`src/rtl/dma_pcie_h2c_byp_pkg.sv`:
```
// Shared types for the H2C descriptor bypass-in sink: descriptor struct, output FSM states
// and a round-robin pick helper used by both the credit and the output arbiters.
`ifndef QID_WIDTH
`define QID_WIDTH 11
`endif

package dma_pcie_h2c_byp_pkg;

  localparam int unsigned H2C_BYP_NCHN_MAX = 4;
  localparam int unsigned QID_W            = `QID_WIDTH;

  typedef struct packed {
    logic [63:0]      dsc;
    logic [QID_W-1:0] qid;
    logic             wbi;
    logic             wbi_chk;
    logic [15:0]      cidx;
    logic [15:0]      len;
    logic             last;
    logic [1:0]       chn;
  } h2c_byp_dsc_t;

  typedef enum logic [0:0] {
    StIdle,
    StLock
  } h2c_byp_out_st_e;

  // Returns {found, index}: first set request at or after start, wrapping.
  function automatic logic [2:0] rr_pick(input logic [3:0] req, input logic [1:0] start);
    logic [2:0] res;
    logic [1:0] idx;
    res = '0;
    for (int i = H2C_BYP_NCHN_MAX - 1; i >= 0; i--) begin
      idx = start + 2'(i);
      if (req[idx]) res = {1'b1, idx};
    end
    return res;
  endfunction

endpackage

```
`src/rtl/dma_pcie_h2c_byp_fifo.sv`:
```
// Synchronous show-ahead FIFO of bypass descriptors; pushes into a full FIFO are dropped.
module dma_pcie_h2c_byp_fifo
  import dma_pcie_h2c_byp_pkg::*;
#(
  parameter int unsigned DEPTH = 8
) (
  input  logic                     clk_i,
  input  logic                     rst_ni,
  input  logic                     push_i,
  input  h2c_byp_dsc_t             din_i,
  input  logic                     pop_i,
  output h2c_byp_dsc_t             dout_o,
  output logic                     empty_o,
  output logic                     full_o,
  output logic [$clog2(DEPTH):0]   count_o
);

  localparam int unsigned AddrW = $clog2(DEPTH);
  localparam int unsigned CntW  = AddrW + 1;

  h2c_byp_dsc_t     mem_q [DEPTH];
  logic [AddrW-1:0] wr_ptr_q, rd_ptr_q;
  logic [CntW-1:0]  count_q;
  logic             push_ok, pop_ok;

  assign empty_o = (count_q == '0);
  assign full_o  = (count_q == CntW'(DEPTH));
  assign count_o = count_q;
  assign dout_o  = mem_q[rd_ptr_q];
  assign push_ok = push_i && !full_o;
  assign pop_ok  = pop_i && !empty_o;

  always_ff @(posedge clk_i) begin
    if (!rst_ni) begin
      wr_ptr_q <= '0;
      rd_ptr_q <= '0;
      count_q  <= '0;
    end else begin
      if (push_ok) wr_ptr_q <= wr_ptr_q + AddrW'(1);
      if (pop_ok)  rd_ptr_q <= rd_ptr_q + AddrW'(1);
      count_q <= count_q + CntW'(push_ok) - CntW'(pop_ok);
    end
  end

  always_ff @(posedge clk_i) begin
    if (push_ok) mem_q[wr_ptr_q] <= din_i;
  end

endmodule

```
`src/rtl/dma_pcie_h2c_byp_in_sink.sv`:
```
// Credit-issuing sink of the H2C bypass-in interface: per-channel FIFOs, credit return and
// packet-atomic round-robin forwarding. Optional credit check: DMA_H2C_BYP_IN_CRDT_CHK_EN.
module dma_pcie_h2c_byp_in_sink
  import dma_pcie_h2c_byp_pkg::*;
#(
  parameter int unsigned DEPTH = 8,
  parameter int unsigned NCHN  = 4
) (
  input  logic                  axi_aclk,
  input  logic                  axi_aresetn,
  input  logic [63:0]           byp_in_dsc,
  input  logic [`QID_WIDTH-1:0] byp_in_qid,
  input  logic                  byp_in_wbi,
  input  logic                  byp_in_wbi_chk,
  input  logic [15:0]           byp_in_cidx,
  input  logic [15:0]           byp_in_len,
  input  logic                  byp_in_last,
  input  logic [1:0]            byp_in_chn,
  input  logic                  byp_in_vld,
  output logic                  byp_in_crdt,
  output logic [1:0]            byp_in_crdt_chn,
  output logic [63:0]           out_dsc,
  output logic [`QID_WIDTH-1:0] out_qid,
  output logic                  out_wbi,
  output logic                  out_wbi_chk,
  output logic [15:0]           out_cidx,
  output logic [15:0]           out_len,
  output logic                  out_last,
  output logic [1:0]            out_chn,
  output logic                  out_vld,
  input  logic                  out_rdy,
  output logic                  err_no_crdt
);

  localparam int unsigned ChnMax = H2C_BYP_NCHN_MAX;
  localparam int unsigned PendW  = $clog2(DEPTH) + 1;
  localparam logic [ChnMax-1:0] ChnEn = ChnMax'((1 << NCHN) - 1);

  h2c_byp_dsc_t      in_dsc;
  h2c_byp_dsc_t      fifo_dout [ChnMax];
  logic [PendW-1:0]  fifo_cnt [ChnMax];
  logic [PendW-1:0]  pend_q [ChnMax];
  logic [ChnMax-1:0] chn_hit, push, pop, empty, full, req, pend_nz, issue;
  logic [2:0]        crdt_pick, out_pick;
  logic [1:0]        crdt_ptr_q, out_ptr_q, out_ptr_d, lock_q, lock_d;
  logic              crdt_q;
  logic [1:0]        crdt_chn_q;

  h2c_byp_out_st_e   st_q, st_d;
  h2c_byp_dsc_t      out_q, out_d;
  logic              out_vld_q, out_vld_d;

  assign in_dsc = '{dsc: byp_in_dsc, qid: byp_in_qid, wbi: byp_in_wbi, wbi_chk: byp_in_wbi_chk,
                    cidx: byp_in_cidx, len: byp_in_len, last: byp_in_last, chn: byp_in_chn};

  for (genvar c = 0; c < ChnMax; c++) begin : g_chn
    assign chn_hit[c] = byp_in_vld && (byp_in_chn == 2'(c)) && ChnEn[c];
    assign req[c]     = (fifo_cnt[c] != '0);
    assign pend_nz[c] = (pend_q[c] != '0);
    assign issue[c]   = crdt_pick[2] && (crdt_pick[1:0] == 2'(c));
    if (c < NCHN) begin : g_fifo
      dma_pcie_h2c_byp_fifo #(
        .DEPTH (DEPTH)
      ) u_fifo (
        .clk_i   (axi_aclk),
        .rst_ni  (axi_aresetn),
        .push_i  (push[c]),
        .din_i   (in_dsc),
        .pop_i   (pop[c]),
        .dout_o  (fifo_dout[c]),
        .empty_o (empty[c]),
        .full_o  (full[c]),
        .count_o (fifo_cnt[c])
      );
    end else begin : g_unused
      assign empty[c]     = 1'b1;
      assign full[c]      = 1'b0;
      assign fifo_dout[c] = '0;
      assign fifo_cnt[c]  = '0;
    end
  end

`ifdef DMA_H2C_BYP_IN_CRDT_CHK_EN
  logic [PendW-1:0]  outst_q [ChnMax];
  logic [ChnMax-1:0] outst_nz;
  logic              err_q;

  for (genvar c = 0; c < ChnMax; c++) begin : g_outst
    assign outst_nz[c] = (outst_q[c] != '0);
    assign push[c]     = chn_hit[c] && !full[c] && outst_nz[c];
  end

  // A beat without an outstanding credit is dropped and latches the error until reset.
  always_ff @(posedge axi_aclk) begin
    if (!axi_aresetn) begin
      err_q <= 1'b0;
      for (int c = 0; c < ChnMax; c++) outst_q[c] <= '0;
    end else begin
      if (|(chn_hit & ~outst_nz)) err_q <= 1'b1;
      for (int c = 0; c < ChnMax; c++) begin
        outst_q[c] <= outst_q[c] + PendW'(issue[c]) - PendW'(push[c]);
      end
    end
  end

  assign err_no_crdt = err_q;

  for (genvar c = 0; c < NCHN; c++) begin : g_inv
    a_crdt_inv: assert property (@(posedge axi_aclk) disable iff (!axi_aresetn)
      (32'(pend_q[c]) + 32'(outst_q[c]) + 32'(fifo_cnt[c]) == DEPTH));
  end
`else
  assign push        = chn_hit & ~full;
  assign err_no_crdt = 1'b0;
`endif

  // Credit return: one registered pulse per cycle, round-robin over channels owed credits.
  assign crdt_pick = rr_pick(pend_nz, crdt_ptr_q);

  always_ff @(posedge axi_aclk) begin
    if (!axi_aresetn) begin
      crdt_q     <= 1'b0;
      crdt_chn_q <= '0;
      crdt_ptr_q <= '0;
      for (int c = 0; c < ChnMax; c++) pend_q[c] <= ChnEn[c] ? PendW'(DEPTH) : '0;
    end else begin
      crdt_q <= crdt_pick[2];
      if (crdt_pick[2]) begin
        crdt_chn_q <= crdt_pick[1:0];
        crdt_ptr_q <= crdt_pick[1:0] + 2'd1;
      end
      for (int c = 0; c < ChnMax; c++) begin
        pend_q[c] <= pend_q[c] + PendW'(pop[c]) - PendW'(issue[c]);
      end
    end
  end

  assign byp_in_crdt     = crdt_q;
  assign byp_in_crdt_chn = crdt_chn_q;

  assign out_pick = rr_pick(req, out_ptr_q);

  always_comb begin
    st_d      = st_q;
    lock_d    = lock_q;
    out_ptr_d = out_ptr_q;
    out_d     = out_q;
    out_vld_d = out_vld_q && !out_rdy;
    pop       = '0;
    unique case (st_q)
      StIdle: begin
        if (out_pick[2]) begin
          st_d      = StLock;
          lock_d    = out_pick[1:0];
          out_ptr_d = out_pick[1:0] + 2'd1;
        end
      end
      StLock: begin
        // Stay locked to the channel until its last beat, waiting if it runs dry.
        if (!empty[lock_q] && (!out_vld_q || out_rdy)) begin
          pop[lock_q] = 1'b1;
          out_d       = fifo_dout[lock_q];
          out_vld_d   = 1'b1;
          if (fifo_dout[lock_q].last) st_d = StIdle;
        end
      end
      default: st_d = StIdle;
    endcase
  end

  always_ff @(posedge axi_aclk) begin
    if (!axi_aresetn) begin
      st_q      <= StIdle;
      lock_q    <= '0;
      out_ptr_q <= '0;
      out_q     <= '0;
      out_vld_q <= 1'b0;
    end else begin
      st_q      <= st_d;
      lock_q    <= lock_d;
      out_ptr_q <= out_ptr_d;
      out_q     <= out_d;
      out_vld_q <= out_vld_d;
    end
  end

  assign out_dsc     = out_q.dsc;
  assign out_qid     = out_q.qid;
  assign out_wbi     = out_q.wbi;
  assign out_wbi_chk = out_q.wbi_chk;
  assign out_cidx    = out_q.cidx;
  assign out_len     = out_q.len;
  assign out_last    = out_q.last;
  assign out_chn     = out_q.chn;
  assign out_vld     = out_vld_q;

endmodule

```
`config.mk`:
```
export PLATFORM = ihp-sg13g2
export DESIGN_NAME = dma_pcie_h2c_byp_in_sink
export DESIGN_NICKNAME = d
export VERILOG_FILES = /design/src/rtl/dma_pcie_h2c_byp_pkg.sv /design/src/rtl/dma_pcie_h2c_byp_fifo.sv /design/src/rtl/dma_pcie_h2c_byp_in_sink.sv
export SDC_FILE = /design/constraint.sdc
export NUM_CORES = 2
export LEC_CHECK = 0
export ABC_AREA = 0
export BUFFER_PORTS_ARGS = -buffer_cell sg13g2_buf_2
export CORE_UTILIZATION = 30
export CTS_CLUSTER_DIAMETER = 100
export DETAILED_ROUTE_END_ITERATION = 12
export PLACE_DENSITY = 0.55
export SLEW_MARGIN = 20
export SYNTH_ARGS = -nofsm -noshare
export SYNTH_HDL_FRONTEND = slang
export SYNTH_SLANG_ARGS = --single-unit
export TNS_END_PERCENT = 10
```
`constraint.sdc`:
```
create_clock -name axi_aclk -period 1.34 [get_ports axi_aclk]
set_input_delay 0.067 -clock axi_aclk [delete_from_list [all_inputs] [get_ports axi_aclk]]
set_output_delay 0.067 -clock axi_aclk [all_outputs]
set_load 0.03 [all_outputs]
```
Word-level counts from Yosys, hierarchy flattened

Memories as Yosys holds them, arrays and structs flattened. A register that Yosys moved wholly into a read port is not among the register bits.
Cells that the tools add are included.

Bitwise operators: 8
Eq/ne operators: 10
Mux-type cells: 61
$add $sub $neg: 32
Reductions and logical operators: 47
Magnitude comparators: 11

Operator list:

| operator                                                              | count |
|---|---|
| 112-bit binary-select mux with 2-bit select                           | 1 |
| 112-bit two-way mux                                                   | 2 |
| 3-bit two-way mux                                                     | 16 |
| 4-bit by 1-bit adder with 4-bit output                                | 8 |
| 4-bit nonzero test                                                    | 8 |
| 4-bit by 1-bit subtractor with 4-bit output                           | 8 |
| 2-bit by 3-bit < comparator with 1-bit output (second input constant) | 9 |
| 1-bit two-way mux                                                     | 25 |
| 3-bit by 1-bit adder with 3-bit output (second input constant)        | 8 |
| 4-bit two-way mux                                                     | 6 |
| 1-bit logical AND                                                     | 19 |
| 1-bit binary-select mux with 2-bit select                             | 9 |
| 4-bit == test (second input constant)                                 | 4 |
| 4-bit logical NOT                                                     | 4 |
| 1-bit logical NOT                                                     | 11 |
| 2-bit by 1-bit adder with 2-bit output (second input constant)        | 4 |
| 2-bit adder (second input constant)                                   | 4 |
| 2-bit == test (second input constant)                                 | 4 |
| 4-bit AND                                                             | 1 |
| 2-bit by 1-bit == test with 1-bit output (second input constant)      | 2 |
| 2-bit logical NOT                                                     | 2 |
| 4-bit inverter                                                        | 1 |
| 1-bit bitwise OR                                                      | 4 |
| 2-bit AND reduction                                                   | 2 |
| other kinds (7)                                                       | 7 |

Logic and storage cells: 201
Bits in registers: 163
Output and inout bits: 117
Input bits: 116
Memory bits (writable): 3600
Memories: 5

Memories:

| name                         | words | width | rd ports | clocked after memory_dff | write ports | RTL line                       | source |
|---|---|---|---|---|---|---|---|
| g_chn[0].g_fifo.u_fifo.mem_q | 8     | 112   | 1        | 1                        | 1           | dma_pcie_h2c_byp_fifo.sv:21    | `h2c_byp_dsc_t mem_q [DEPTH];` |
| g_chn[1].g_fifo.u_fifo.mem_q | 8     | 112   | 1        | 1                        | 1           | dma_pcie_h2c_byp_fifo.sv:21    |  |
| g_chn[2].g_fifo.u_fifo.mem_q | 8     | 112   | 1        | 1                        | 1           | dma_pcie_h2c_byp_fifo.sv:21    |  |
| g_chn[3].g_fifo.u_fifo.mem_q | 8     | 112   | 1        | 1                        | 1           | dma_pcie_h2c_byp_fifo.sv:21    |  |
| pend_q                       | 4     | 4     | 4        | 0                        | 4           | dma_pcie_h2c_byp_in_sink.sv:42 | `logic [PendW-1:0] pend_q [ChnMax];` |

Longest topological paths before layout

An unclocked memory read counts as a cell.

Depth in word-level cells: 12
Depth in mapped cells: 12
Depth with buffers taken out: 6

Cells and area by module

From an unflattened synthesis, not the netlist that was laid out.

Cell total of the unflattened synthesis: 10850
Area total of the unflattened synthesis: 324187.6 sq um

By module, submodules not included:

| module                   | area each (sq um) | cells each | sequential area each (sq um) | instances |
|---|---|---|---|---|
| dma_pcie_h2c_byp_fifo    | 76823.5           | 2496       | 44530.8                      | 4 |
| dma_pcie_h2c_byp_in_sink | 16893.7           | 866        | 6809.4                       | 1 |

Least setup slack after synthesis

No wires, ideal clock.

Path kind: register -> register
Start: register g_chn[3].g_fifo.u_fifo.count_q[0]
End: memory g_chn[3].g_fifo.u_fifo.mem_q[3][102] (netlist bit)
Required time: 1.222 ns
Clock period less this slack: 1.346 ns
Buffers on the path: 6
Data arrival time: 1.228 ns
Path slack: -0.006 ns
Library setup time: 0.118 ns
Cell stages (with the launch flop): 12
Cell sequence: dfrbpq_1 > buf_4 > nor3_1 > a21oi_1 > buf_8 > and2_1 > buf_4 > nand3_1 > buf_8 > buf_8 > buf_8 > mux2_1

Word-level cells in the longest chain between the ends: 6
Elaborated cells on any way between the ends: 7
Those cells by class: eq/ne (1); mux (2); bitwise (2); reduce/logical (2)

Ends and longest elaborated chain:

| what                                      | RTL line                        | source |
|---|---|---|
| start, declared                           | dma_pcie_h2c_byp_fifo.sv:23     | `logic [CntW-1:0] count_q;` |
| start signal, assigned                    | dma_pcie_h2c_byp_fifo.sv:41     | `count_q <= count_q + CntW'(push_ok) - CntW'(pop_ok);` |
| 4-bit == test *                           | dma_pcie_h2c_byp_fifo.sv:27     | `assign full_o = (count_q == CntW'(DEPTH));` |
| 4-bit inverter                            | dma_pcie_h2c_byp_in_sink.sv:113 | `assign push = chn_hit & ~full;` |
| 4-bit AND                                 | dma_pcie_h2c_byp_in_sink.sv:113 |  |
| 1-bit logical AND *                       | dma_pcie_h2c_byp_fifo.sv:30     | `assign push_ok = push_i && !full_o;` |
| 1-bit two-way mux *                       | dma_pcie_h2c_byp_fifo.sv:46     | `if (push_ok) mem_q[wr_ptr_q] <= din_i;` |
| 1-bit two-way mux (not written as such) * | dma_pcie_h2c_byp_fifo.sv:46     |  |
| end, declared                             | dma_pcie_h2c_byp_fifo.sv:21     |  |

Every way passes the cells marked *; elsewhere a longest branch is shown, timed or not.

Worst setup path in the final report

Start: input byp_in_chn[0]
End: memory g_chn[1].g_fifo.u_fifo.mem_q[5][109] (netlist bit)

Word-level cells in the longest chain between the ends: 6

Ends and longest elaborated chain:

| what                                     | RTL line                        | source |
|---|---|---|
| start, declared                          | dma_pcie_h2c_byp_in_sink.sv:18  | `input logic [1:0] byp_in_chn,` |
| 2-bit by 1-bit == test with 1-bit output | dma_pcie_h2c_byp_in_sink.sv:57  | `assign chn_hit[c] = byp_in_vld && (byp_in_chn == 2'(c)) && ChnEn[c];` |
| 1-bit logical AND                        | dma_pcie_h2c_byp_in_sink.sv:57  |  |
| 4-bit AND                                | dma_pcie_h2c_byp_in_sink.sv:113 |  |
| 1-bit logical AND                        | dma_pcie_h2c_byp_fifo.sv:30     |  |
| 1-bit two-way mux                        | dma_pcie_h2c_byp_fifo.sv:46     |  |
| 1-bit two-way mux (not written as such)  | dma_pcie_h2c_byp_fifo.sv:46     |  |
| end, declared                            | dma_pcie_h2c_byp_fifo.sv:21     |  |

Every way passes these cells.

==> reports/metrics.cfg <==
[run_status]
outcome = complete, but fails checks
violations = fanout limit, setup timing

[grt]
grt_antenna_before_repair = 41
grt_max_degree = 17
gr-total-overflow = 0
grt_pass1_vias = 113400
grt_pass1_wl_mm = 1023
track_usage_pct = 8.187

[floorplan]
die_y_mm = 1.064
tap_cells = 0
start_util_pct = 30.14
dieArea_um2 = 1131000
rows = 271
ios = 233
fp.dieW_mm = 1.064
core_um2 = 1053000

[critical_path]
r2r_end = out_qid[8]
cp_max_fo = 5
required_ns = 1.79
setup.worst_path.end_class = flop
cp.buffers_inverters = 10
path_common_cell = buf_2
crit_type = input port to flop
cpPeakStageDelay_ns = 0.43
reg2regPathDepth = 8
critPathLaunchType = input port
cp_cell_sequence = buf_2 -> dlygate4sd3_1 -> buf_1 -> nand3b_1 -> buf_4 -> a21oi_2 -> buf_2 -> and2_2 -> nand3_1 -> buf_8 -> buf_8 -> buf_16 -> buf_16 -> buf_2 -> mux2_1
crit_arrival_ns = 2.13
slowest_stage = dlygate4sd3_1
rrSetupSlack_ns = -0.33
critPathTopFamily = buffers and inverters

[worst_hold_path]
hold_start = byp_in_cidx[7]
holdPathStages = 3
whs_endpoint = g_chn[2].g_fifo.u_fifo.mem_q[7][26]
hold_class = input port to flop

[timing]
slew_headroom_pct = 87.47
setup-violations-final = 3567
worst_pin_slew_ns = 0.3143
drv_fanout = 6
fin_skew_ns = 0.03796
tns_ns = -452.97
max_freq_ghz = 0.5959
fin_ws_ns = -0.3383
hold_violations = 0
drv_slew = 0
hold_ws_ns = 0.1876
min_period_over_period_pct = 125.2
rsz0062_at_grt = true
fin_crit_ns = 1.678

[power_and_ir_drop]
switchingPower_w = 0.05940
p_clk_share_pct = 35.7
internal_power_w = 0.2633
switching_share_pct = 18.40
combPwrFrac_pct = 11.6
irDropWorstVdd_v = 0.02310
seq_power_share_pct = 52.7
p_leak_nw = 43480
powerDensity_nw_per_um2 = 778.3

[detailed_routing]
wirelength_mm = 737.8
final_antenna_net_count = 0
via_per_inst = 5.803
vias = 102700
wl_per_cell_um = 41.67
first_iter_violations = 4427
drt-pass1-iter-count = 5
drc = 0

[cts]
cts_made_buffers = 674
cts_tree = built
h-tree-depth = 7
clk_latency_ns = 0.59
cts_buffer_depth = 5
clock_sinks = 3775
clk_pin_slew_worst_paths_ns = 0.03
cts_root_buffer = buf_16

[final_layout]
fill_cells = 60870
fin_area_um2 = 414700
layout_common_cells = tiehi (3775), dfrbpq_1 (3757), mux2_1 (3587)
syn2layout_area_growth_pct = 30.65
final_cells = 17710
drive_gt1_share_pct = 15.51
layout_commonest_cell = tiehi
fin_nets = 17770
fin_util_pct = 39.37

[synthesis]
syn-instance-count = 11380
netlist_area_um2 = 317400
synth_cell_types = 40
synth.avg_cell_area_um2 = 27.89
synth-seq-cells = 3775
ys_seq_area_share_pct = 58.27
yosys_warnings = 1

[placed_design]
portBuffers = 231
routabilityCongestion = 0.4606
dp_hpwl_mm = 565.5
dpl.cell_count = 16500
dpl_cell_area_um2 = 367300

[run]
cap_violations = 0

[power groups by stage]
stage                     combinational [W]  clock [W]  sequential [W]
after floorplan                      0.0207          0           0.170
after global placement               0.0345          0           0.172
after detailed placement             0.0346          0           0.172
after CTS                            0.0361      0.116           0.170
after global routing                 0.0408      0.120           0.171
final                                0.0375      0.115           0.170
[metal layers]
metal,share of wire (%),wire [um],GRT usage [%]
Metal5,0.055,409,0
Metal4,0.89,6554,0.07236
Metal3,48,357000,14.61
Metal2,51,373900,18.29
[synthesized netlist by cell type (all sizes together)]
cell | count | area (um^2)
a21oi | 84 | 772.9
nand2 | 91 | 660.4
xnor2 | 30 | 435.5
o21ai | 401 | 3638
nand3 | 83 | 753.0
nand4 | 10 | 108.9
tielo | 1 | 7.258
and2 | 27 | 246.8
mux4 | 896 | 34140
nor2b | 80 | 729.4
a21o | 6 | 76.20
nor4 | 70 | 827.4
and3 | 3 | 38.10
and4 | 12 | 174.2
xor2 | 22 | 319.3
or4 | 59 | 856.4
buf | 1325 | 16560
or3 | 6 | 76.20
inv | 18 | 97.98
mux2 | 3587 | 65080
or2 | 239 | 2168
nor3 | 77 | 945.3
a22oi | 13 | 141.0
a221oi | 8 | 116.1
tiehi | 1 | 7.258
nand2b | 43 | 406.4
nand3b | 9 | 114.3
nor2 | 406 | 2957
dfrbpq | 3775 | 184900
[layout make-up]
type                       instances  area, um^2  area share (%)
clock inverter                     5       30.84        0.007439
inverter                          18       97.98         0.02363
tie                             3776       27400           6.609
sequential                      3775      185000           44.61
multi-input combinational       6262      116500           28.09
timing repair buffer            3145       53200           12.83
clock buffer                     716       32430           7.822
antenna                            9       48.99         0.01181
[worst max path at each step]
stage                                            startpoint                              endpoint  slack (ns)  cells past startpoint
after floorplan           g_chn[3].g_fifo.u_fifo.count_o[0]  g_chn[3].g_fifo.u_fifo.mem_q[3][102]       0.002                     11
after global placement                        byp_in_chn[0]   g_chn[1].g_fifo.u_fifo.mem_q[0][39]       -1.01                     11
after detailed placement                      byp_in_chn[0]   g_chn[1].g_fifo.u_fifo.mem_q[0][32]       -0.97                     11
after CTS                 g_chn[0].g_fifo.u_fifo.count_o[2]   g_chn[0].g_fifo.u_fifo.mem_q[7][77]       -0.37                     12
after global routing      g_chn[0].g_fifo.u_fifo.count_o[0]   g_chn[0].g_fifo.u_fifo.mem_q[7][77]       -0.60                     12
final                                         byp_in_chn[0]  g_chn[1].g_fifo.u_fifo.mem_q[5][109]       -0.34                     15
[tightest hold or removal path: cells and delay by family]
kind     cells  cell delay, ns
buf+inv      2            0.51
mux          1            0.13
[logic make-up (layout without fill, tap and decap cells)]
logic type | after synthesis | after routing | synth area share (%)
muxes | 4483 | 4483 | 31.26
AOI/OAI and AO/OA | 512 | 512 | 1.495
buffers and inverters | 1343 | 3884 | 5.250
DFF | 3775 | 3775 | 58.27
xor gates and xnor gates | 52 | 52 | 0.2378
and+or+nand+nor | 1215 | 1215 | 3.485
other | 2 | 3785 | 0.004573
[metrics by stage]
stage	worst slack [ns]	power [W]
floorplan	0.002477	0.1908
global placement	-1.007	0.2060
detailed placement	-0.9734	0.2062
CTS	-0.3720	0.3224
global route	-0.5978	0.3321
finish	-0.3383	0.3227
[state kept, by name, indices dropped and copies added, names as in the netlist, 2 cells and up, named ones only]
name and flops:
out_qid 11, g_chn.g_fifo.u_fifo.wr_ptr_q 12, crdt_ptr_q 2, out_dsc 64, out_chn 2, out_cidx 16, lock_q 2, out_ptr_q 2
byp_in_crdt_chn 2, g_chn.g_fifo.u_fifo.count_o 16, g_chn.g_fifo.u_fifo.mem_q 3584, g_chn.g_fifo.u_fifo.rd_ptr_q 12, pend_q 16, out_len 16
[what timing repair did]
action	4_1_cts	5_1_grt
setup buffers	108	201
gates resized for setup	337	488
hold buffers	193	4
hold endpoints to repair	3601	16
endpoints found under the setup margin	3733	3766
pin swaps	43	143
(Power assumes the default switching activity.)
